**config.mk**
```make
export PLATFORM = asap7
export DESIGN_NAME = param_updown_counter
export DESIGN_NICKNAME = d
export VERILOG_FILES = /design/src/rtl/param_updown_counter_pkg.sv /design/src/rtl/param_updown_counter_cnt_next.sv /design/src/rtl/param_updown_counter.sv
export SDC_FILE = /design/constraint.sdc
export NUM_CORES = 1
export LEC_CHECK = 0
export ABC_AREA = 1
export BUFFER_PORTS_ARGS = -buffer_cell BUFx3_ASAP7_75t_R
export CORE_MARGIN = 2
export CORE_UTILIZATION = 35
export CORNER = BC
export DETAILED_ROUTE_END_ITERATION = 12
export GPL_ROUTABILITY_DRIVEN = 0
export PLACE_DENSITY = 0.59
export REMOVE_ABC_BUFFERS = 1
export SLEW_MARGIN = 10
export SYNTH_ARGS = -nofsm -noshare
export SYNTH_HDL_FRONTEND = slang
export SYNTH_SLANG_ARGS = --single-unit
```
**constraint.sdc**
```tcl
# times in ps, capacitances in fF
create_clock -name clk -period 155 [get_ports clk]
set_input_delay 15.5 -clock clk [delete_from_list [all_inputs] [get_ports clk]]
set_output_delay 15.5 -clock clk [all_outputs]
set_load 0.5 [all_outputs]
```
**src/rtl/param_updown_counter_pkg.sv**
```systemverilog
// rtl/param_updown_counter_pkg.sv - shared constants for the parameterised up/down counter
// Purpose : default geometry, limit-mode encodings and a terminal-count helper.
// Ports   : none (package).
package param_updown_counter_pkg;

   localparam int DEF_WIDTH = 4;
   localparam int DEF_MAX   = (1 << DEF_WIDTH) - 1;

   // Limit behaviour selector values for the SATURATE parameter
   localparam int MODE_WRAP = 0;
   localparam int MODE_SAT  = 1;

   // All-ones value of a w-bit counter; computed 64 bits wide so w=32 does not overflow
   function automatic logic [63:0] default_max(input int w);
      return (64'd1 << w) - 64'd1;
   endfunction

endpackage

```
**src/rtl/param_updown_counter_cnt_next.sv**
```systemverilog
// rtl/param_updown_counter_cnt_next.sv - combinational next-count and limit-event logic
// Purpose : computes the next counter value (load / step / hold) and the terminal-count flag.
// Ports   : z      - current registered count
//           up     - direction, 1 = up, 0 = down
//           en     - step enable
//           ld     - load request (wins over en)
//           d      - load value, clamped to MAX
//           z_next - value to register on the next edge
//           limit  - step in progress at a limit (terminal count)
module cnt_next
   import param_updown_counter_pkg::*;
#(
   parameter int              WIDTH    = DEF_WIDTH,
   parameter logic [WIDTH-1:0] MAX     = WIDTH'(default_max(WIDTH)),
   parameter int              SATURATE = MODE_WRAP
) (
   input  logic [WIDTH-1:0] z,
   input  logic             up,
   input  logic             en,
   input  logic             ld,
   input  logic [WIDTH-1:0] d,
   output logic [WIDTH-1:0] z_next,
   output logic             limit
);

   localparam logic [WIDTH-1:0] ONE = WIDTH'(1);

   logic             at_max;
   logic             at_zero;
   logic [WIDTH-1:0] d_clamped;
   logic [WIDTH-1:0] up_val;
   logic [WIDTH-1:0] down_val;

   always_comb begin
      at_max    = (z == MAX);
      at_zero   = (z == '0);
      d_clamped = (d > MAX) ? MAX : d;

      // Limit values: wrap to the opposite end, or stay put when saturating
      if (at_max) begin
         up_val = (SATURATE == MODE_SAT) ? MAX : '0;
      end else begin
         up_val = z + ONE;
      end

      if (at_zero) begin
         down_val = (SATURATE == MODE_SAT) ? '0 : MAX;
      end else begin
         down_val = z - ONE;
      end

      z_next = z;
      if (ld) begin
         z_next = d_clamped;
      end else if (en) begin
         z_next = up ? up_val : down_val;
      end

      limit = en & ~ld & ((up & at_max) | (~up & at_zero));
   end

endmodule

```
**src/rtl/param_updown_counter.sv**
```systemverilog
// rtl/param_updown_counter.sv - parameterised synchronous up/down counter with sticky overflow
// Purpose : registers the count and sticky overflow; next-value logic lives in cnt_next.
// Ports   : clk     - clock, rising edge
//           rst     - asynchronous active-high reset
//           en      - step enable
//           up      - direction, 1 = up, 0 = down
//           ld      - synchronous load of d (priority over en)
//           d       - load value
//           clr_ovf - synchronous clear of ovf (a same-edge limit event wins)
//           z       - registered count
//           tc      - combinational terminal count
//           ovf     - registered sticky wrap/saturation flag
module param_updown_counter
   import param_updown_counter_pkg::*;
#(
   parameter int              WIDTH    = DEF_WIDTH,
   parameter logic [WIDTH-1:0] MAX     = WIDTH'(default_max(WIDTH)),
   parameter int              SATURATE = MODE_WRAP
) (
   input  logic             clk,
   input  logic             rst,
   input  logic             en,
   input  logic             up,
   input  logic             ld,
   input  logic [WIDTH-1:0] d,
   input  logic             clr_ovf,
   output logic [WIDTH-1:0] z,
   output logic             tc,
   output logic             ovf
);

   logic [WIDTH-1:0] z_q;
   logic [WIDTH-1:0] z_d;
   logic             ovf_q;
   logic             ovf_d;
   logic             limit;

   cnt_next #(
      .WIDTH    (WIDTH),
      .MAX      (MAX),
      .SATURATE (SATURATE)
   ) u_cnt_next (
      .z      (z_q),
      .up     (up),
      .en     (en),
      .ld     (ld),
      .d      (d),
      .z_next (z_d),
      .limit  (limit)
   );

   // Set has priority over clear so a limit event is never lost
   always_comb begin
      ovf_d = ovf_q;
      if (limit) begin
         ovf_d = 1'b1;
      end else if (clr_ovf) begin
         ovf_d = 1'b0;
      end
   end

   always_ff @(posedge clk or posedge rst) begin
      if (rst) begin
         z_q   <= '0;
         ovf_q <= 1'b0;
      end else begin
         z_q   <= z_d;
         ovf_q <= ovf_d;
      end
   end

   assign z   = z_q;
   assign tc  = limit;
   assign ovf = ovf_q;

endmodule

```
==> metrics.txt, run 1 <==
Starting Density=about two fifths; power per cell area=20400 mW/mm2; sw power=~0.000065 W; die height=8.12 um; final WL=133 um; Vias=about 470; Storage cell area=1.90 um2; TritonCTS clock tree=done; Area Growth Syn to Fin=51.8%; worst reg2reg setup slack=4 ps; Max Cap Violations=0; Cell Chain, Critical Path=NAND2x2, NOR2x1, OAI21x1, NOR2x2, BUFx3; Final Setup Violations=1; setup TNS=-6.03 ps; vias in the first global route=446; Critical Path AT=146 ps; P_leak=4.63 nW; commonest non-fill, non-tap cell in the layout=BUFx3; Clk pin slew, worst setup/hold paths=10 ps; DRC Markers=0; post-synth cell types=18; clk sinks=5; Fill cells=80; final slew viol count=0; largest family of logic cells by synthesized area=compound AO/OA/AOI/OAI gates; YS warnings=1; #FFs+latches synth=5; RSZ-0062 raised after global routing=true; Inserted Diodes=0; Compound-Gate Fraction of Synth Area=25.8%; # placed instances=92; maximum cell stage delay along the critical path=53 ps; Die W=approximately 8 um; Synth Instances=46; Top Ports=16; Final WS setup=-6.03 ps; status=finished, violations left; pin slew with the least headroom to its limit=a little under 40 ps; Simple-Gate Fraction of Synth Area=23.3%; endpoint type of the worst setup path=primary output; multi-input combinational cell area=3.46 um2; area share of the largest cell type after synthesis=31.9%; Final Hold Vio Count=0; most frequent cells in the layout=19 x BUFx3, 9 x INVx1, 7 x BUFx2; Core Area=between 15 and 20 um2; global-route wire length before repair=212 um; worst min path class=in2async; Switching Fraction=35.4%; slowest stage cell, crit path=DFFASRHQNx1; post-synthesis sequential area ratio=31.9%; num rows=14; WL/cell=1.29 um; final non-filler cell total=approximately 100; adder-cell share of the synthesized area=0%; post-route ant nets=0; Comb pwr share=between 40% and 50%; worst slack, placed=7.27 ps; largest cells by area after synthesis=DFFASRHQNx1 32%, OAI21x1 9.8%, NOR2x1 8.8%, XOR2x2 8.1%, INVx1 6.6%; WS Path Type=reg2out; DP Area=approximately 8.1 um2; HPWL after detailed placement=108 um; fin area=9.01 um2; Max Freq=between 6 and 7 GHz; synthesized cell area=5.93 um2; H-Tree Depth=1; Port Buffer Count=15; worst skew pair latency=26 ps; Rel. slew slack=between 80% and 90%; vias per cell=4.57; Max Root-Sink Buffers=2; synthesized area per cell=between 0.1 and 0.15 um2; die area=65.9 um2; Clk network pwr share=30.2%; Layout Nets=86; GRT Total Usage=2.65%; share of layout cells above drive strength 1=about half; total gr overflow=0; XOR/XNOR Fraction of Synth Area=8.11%; initial drt markers=8; Worst Path Required=140 ps; CTS root buf=BUFx2; crit start category=register; leading area contributor after synthesis=DFFASRHQNx1; largest net degree at the start of global routing=7; TritonCTS Buffers=3; Pre-antenna DRT Iters=2; fin crit share=104%; violated checks=negative setup slack; maximum vdd drop=3.52 mV; Tmin final=161 ps; Final Skew=0.717 ps; Internal=0.000118 W; Sequential Power Share=27.4%; CP max FO=3
[kinds of logic after synthesis]
logic type / Yosys count
buf+inv: 11
flops: 5
simple gates: 13
other cells: 1
xor+xnor: 3
compound gates: 13
[metal layers]
layer	vias up	share of wire, %	wire length (um)	GRT usage, %
M7	-	0	0	0
M6	0	0	0	0
M5	0	5.3	7	1.62
M4	10	11	15	2.03
M3	22	44	59	4.68
M2	243	38	51	4.86
M1	196	-	-	-
[worst max-delay path: cells and delay by family (launching register included)]
family / cells / cell delay, ps
DFF: 1 / 53
and+or+nand+nor: 3 / 37
AOI/OAI and AO/OA: 1 / 15
buffers and inverters: 1 / 13
[layout make-up]
| type | count | area share [%] |
|---|---|---|
| Multi-Input combinational cell | 29 | 38.3 |
| Inverter | 10 | 5.02 |
| Clock buffer | 4 | 3.24 |
| Tie cell | 5 | 2.43 |
| Tap cell | 28 | 9.06 |
| Sequential cell | 5 | 21.0 |
| Timing Repair Buffer | 22 | 20.9 |
[cells in the mapped netlist, drive strengths merged]
cell       instances
AND2               2
AO21               3
AO22               2
AOI21              1
AOI22              2
BUF                1
DFFASRHQN          5
INV               10
NAND2              2
NOR2               8
NOR3               1
OAI21              5
TIEHI              1
XOR2               3
[repair_timing]
item                                    CTS  global route
hold buffers                              1             2
resized for setup                         0             1
pin swaps                                 2             1
setup buffers                             4             0
endpoints found under the setup margin    1             2
endpoints found under the hold margin     5             2
[path summary, 6_finish.rpt]
path                       startpoint   end  cells past startpoint
setup / recovery                 z[0]    tc                      5
setup reg to reg                 z[0]  z[2]                      6
min in group clk              clr_ovf   ovf                      3
hold reg to reg                   ovf   ovf                      2
hold / removal                    rst  z[3]                      3
max in group asynchronous         rst  z[1]                      3
[power groups by stage]
stage                Clock, W  Combinational, W  Sequential (W)
detailed placement          0         0.0000665       0.0000522
global placement            0         0.0000668       0.0000520
global route        0.0000596         0.0000811       0.0000505
CTS                 0.0000557         0.0000759       0.0000503
floorplan                   0         0.0000456       0.0000515
finish              0.0000553         0.0000778       0.0000503
[per-stage QoR]
stage | util, % | power [W] | hold slack (ps)
detailed placement | 52.9 | 0.000119 | 23.3
global placement | 52.9 | 0.000119 | 23.3
global route | 58.9 | 0.000191 | 4.30
CTS | 57.5 | 0.000182 | 0.420
floorplan | - | 0.0000971 | 13.3
finish | 58.9 | 0.000183 | 4.12
[flip-flops by register name, indices dropped and copies added, names as in the netlist]
| signal | flops |
|---|---|
| z | 4 |
| ovf | 1 |
(Power assumes the default switching activity.)
==> run 2, diff against run 1 <==
--- a/config.mk
+++ b/config.mk
@@ -14,6 +14,7 @@
 export GPL_ROUTABILITY_DRIVEN = 0
 export PLACE_DENSITY = 0.59
 export REMOVE_ABC_BUFFERS = 1
+export SETUP_SLACK_MARGIN = 15.0
 export SLEW_MARGIN = 10
 export SYNTH_ARGS = -nofsm -noshare
 export SYNTH_HDL_FRONTEND = slang
==> metrics.txt, run 2 (synthesized netlist as in run 1, its figures left out) <==
status=finished, violations left; violated checks=negative setup slack; TritonCTS Buffers=3; crit-path leading delay family=flip-flops; M2 WL=57 um; maximum vdd drop=3.57 mV; RSZ-0062 raised after global routing=true; num rows=14; final slew viol count=0; Critical Path AT=145 ps; slowest stage cell, crit path=DFFASRHQNx1; Max Cap Violations=0; Core Area=15.3 um2; HPWL after detailed placement=about 110 um; maximum cell stage delay along the critical path=53 ps; Inserted Diodes=0; setup TNS=-13.3 ps; global-route wire length before repair=214 um; worst min path class=in2async; TritonCTS clock tree=done; Max Freq=between 6 and 7 GHz; Layout Nets=87; P_leak=4.97 nW; endpoint type of the worst setup path=primary output; Die W=a little over 8 um; commonest non-fill, non-tap cell in the layout=BUFx3; top routing layer used=M5; share of layout cells above drive strength 1=a little under three fifths; die height=8.12 um; Clk pin slew, worst setup/hold paths=10 ps; Final Hold Vio Count=0; largest net degree at the start of global routing=7; worst skew pair latency=roughly 26 ps; max reg flops=4; final WL=143 um; Final WS setup=-5.79 ps; WS Path Type=reg2out; Top Ports=16; Port Buffer Count=15; Worst Path Required=140 ps; crit start category=register; fin crit share=104%; Crit path buffers/inverters=1; pin slew with the least headroom to its limit=about 40 ps; DR WL M4=between 10 and 15 um; vias in the first global route=roughly 450; # placed instances=92; final non-filler cell total=approximately 100; post-route ant nets=0; M3 wire length=65 um; Vias=490; most frequent cells in the layout=19 x BUFx3, 7 x BUFx2, 6 x INVx1; clk sinks=5; Starting Density=around two fifths; power per cell area=20500 mW/mm2; Final Setup Violations=3; worst slack, placed=7.27 ps; total gr overflow=0; Cell Chain, Critical Path=NAND2x2, NOR2x1, OAI21x1, NOR2x2, BUFx3; WL/cell=between 1 and 1.5 um; die area=65.9 um2; DRC Markers=0; Max Root-Sink Buffers=2; Tmin final=between 150 and 200 ps; H-Tree Depth=1; Area Growth Syn to Fin=57.0%; Rel. slew slack=87.8%; CP max FO=3; Pre-antenna DRT Iters=2; initial drt markers=4; Final Skew=0.642 ps; GRT Total Usage=2.70%; vias per cell=4.71; CTS root buf=BUFx2
==> run 2: area by class of cell <==
| class | instances | area [um2] |
|---|---|---|
| flip-flops and latches | 5 | 1.90 |
| repair buffers | 23 | 2.03 |
| tie cells | 5 | 0.219 |
| clock buffers | 4 | 0.292 |
| fillers | 78 | 5.99 |
| multi-input cells | 29 | 3.57 |
| well taps | 28 | 0.816 |
| inverters | 10 | 0.496 |
==> run 2: report_power, final <==
part | internal (W) | switching (W)
clock network | 0.0000338 | 0.0000213
registers | 0.0000437 | 0.00000671
logic | 0.0000454 | 0.0000403
total | 0.000123 | 0.0000684
==> run 2: metal layers <==
layer,vias to the layer above,track usage (%)
M1,198,-
M2,256,4.96
M3,26,4.78
M4,10,2.03
M5,0,1.62
M6,0,0
M7,-,0
==> run 2: path summary, 6_finish.rpt <==
check                         from    to  slack (ps)  depth (start not counted)
max                           z[0]    tc          -6                          5
min                            rst  z[3]           4                          3
max reg2reg                   z[0]  z[2]          -5                          7
min reg2reg                    ovf   ovf          51                          2
max in group asynchronous      rst  z[1]         140                          3
min in group clk           clr_ovf   ovf           6                          3
==> run 2: tightest hold or removal path, cell delays in order <==
cell and delay (ps):
BUFx2 11, BUFx3 11, INVx1 15
==> run 2: timing repair <==
action / CTS / global route
endpoints found under the hold margin: 5 / 2
hold buffers: 1 / 2
pin swaps: 4 / 2
resized for setup: 6 / 1
setup buffers: 4 / 1
setup endpoints to repair: 4 / 6
==> run 2: per-stage QoR <==
stage                     hold WS [ps]  instance area [um2]  power (W)  util [%]
after floorplan                   13.3                 5.96  0.0000971         -
after global placement            23.3                 8.09   0.000119      52.9
after detailed placement          23.3                 8.09   0.000119      52.9
after CTS                        0.420                 9.03   0.000187      59.0
after global routing              4.30                 9.32   0.000199      60.9
final                             4.48                 9.32   0.000191      60.9
==> run 3, diff against run 2 <==
--- a/config.mk
+++ b/config.mk
@@ -15,7 +15,7 @@
 export PLACE_DENSITY = 0.59
 export REMOVE_ABC_BUFFERS = 1
 export SETUP_SLACK_MARGIN = 15.0
-export SLEW_MARGIN = 10
+export SLEW_MARGIN = 20
 export SYNTH_ARGS = -nofsm -noshare
 export SYNTH_HDL_FRONTEND = slang
 export SYNTH_SLANG_ARGS = --single-unit
==> constraint.sdc (replaced) <==
# times in ps, capacitances in fF
create_clock -name clk -period 155 [get_ports clk]
set_input_delay 38.75 -clock clk [delete_from_list [all_inputs] [get_ports clk]]
set_output_delay 38.75 -clock clk [all_outputs]
set_load 0.5 [all_outputs]
==> metrics.txt, run 3 (synthesized netlist as in run 1, its figures left out) <==
status=finished, violations left; violated checks=negative setup slack; crit start category=register; post-route ant nets=0; clk sinks=5; Rel. slew slack=between 80% and 90%; CTS root buf=BUFx2; HPWL after detailed placement=approximately 110 um; Final Hold Vio Count=0; Layout Nets=94; die height=8.12 um; endpoint type of the worst setup path=primary output; Final WS setup=-27.1 ps; share of layout cells above drive strength 1=62.7%; worst min path class=in2async; Max Freq=5.49 GHz; fin crit share=117%; maximum cell stage delay along the critical path=approximately 53 ps; WL/cell=1.18 um; pin slew with the least headroom to its limit=37.3 ps; die area=65.9 um2; Clk pin slew, worst setup/hold paths=9 ps; Vias=497; vias per cell=roughly 4.5; TritonCTS clock tree=done; Max Root-Sink Buffers=2; max reg flops=4; Top Ports=16; maximum vdd drop=3.67 mV; Final Skew=0.997 ps; P_leak=5.67 nW; Worst Path Required=116 ps; CP startpoint=z[0]; Critical Path AT=around 140 ps; setup TNS=-42.0 ps; largest net degree at the start of global routing=6; H-Tree Depth=1; vias in the first global route=~480; CP max FO=3; Reg-to-Reg Start=z[0]; RSZ-0062 raised after global routing=true; commonest non-fill, non-tap cell in the layout=BUFx3; slowest stage cell, crit path=DFFASRHQNx1; power per cell area=around 20000 mW/mm2; GRT Total Usage=2.60%; Cell Chain, Critical Path=NAND2x2, NOR2x1, OAI21x1, NOR2x2, BUFx3; Final Setup Violations=5; Max Cap Violations=0; Port Buffer Count=15; DRC Markers=0; Die W=8.12 um; Inserted Diodes=0; Area Growth Syn to Fin=69.8%; worst skew pair latency=26 ps; WS Path Type=reg2out; Starting Density=around 39%; Core Area=15.3 um2; global-route wire length before repair=around 210 um; Pre-antenna DRT Iters=2; TritonCTS Buffers=3; Tot Pwr=0.000205 W; final WL=131 um; final slew viol count=0; total gr overflow=0; Tmin final=182 ps; num rows=14; initial drt markers=1
-- run 3: worst max-delay path, delay by kind of cell (launching register included) --
kind | cells | cell delay (ps)
AND/OR/NAND/NOR | 3 | 36
flip-flops | 1 | 53
AO/OA/AOI/OAI | 1 | 15
buffers and inverters | 1 | 13
-- run 3: area by class of cell --
type / instances / area, um2
inverters: 10 / 0.539
multi-input cells: 29 / 3.63
well taps: 28 / 0.816
fillers: 104 / 5.23
clock buffers: 4 / 0.292
repair buffers: 30 / 2.68
tie cells: 5 / 0.219
flip-flops and latches: 5 / 1.90
-- run 3: stage by stage --
step / hold WS (ps) / setup slack, ps / util, % / instances / instance area (um2)
2_1_floorplan: 36.5 / 7.34 / - / 49 / 5.96
3_3_place_gp: 46.8 / -0.0332 / 57.4 / 100 / 8.79
3_5_place_dp: 46.8 / -1.73 / 57.4 / 100 / 8.79
4_1_cts: 15.7 / -27.4 / 63.7 / 108 / 9.75
5_1_grt: 14.9 / -32.1 / 65.8 / 111 / 10.1
6_report: 15.1 / -27.1 / 65.8 / 111 / 10.1
-- run 3: worst paths after layout --
kind	end	slack, ps	depth (start not counted)
min reg2reg	ovf	50	2
max reg2reg	z[2]	-4	7
max in group asynchronous	z[3]	130	2
min	z[2]	15	2
max	tc	-27	5
min in group clk	z[3]	24	3
-- run 3: repair_timing --
item | CTS | global route
hold buffers | 0 | 0
setup buffers | 4 | 3
endpoints found under the setup margin | 8 | 8
pin swaps | 5 | 2
gates resized for setup | 10 | 2
hold endpoints to repair | 0 | 0
-- run 3: metal layers --
layer  up-vias  routed length [um]  track usage (%)
M4          10                  12             1.72
M5           0                   5             1.24
M7           -                   0                0
M1         212                   -                -
M3          20                  63             5.10
M2         255                  49             4.70
M6           0                   0                0
-- run 3: power by group --
| group | internal (W) | leakage [nW] | switching [W] |
|---|---|---|---|
| combinational | 0.0000574 | 4.93 | 0.0000439 |
| clock | 0.0000338 | 0.174 | 0.0000202 |
| sequential | 0.0000437 | 0.566 | 0.00000604 |
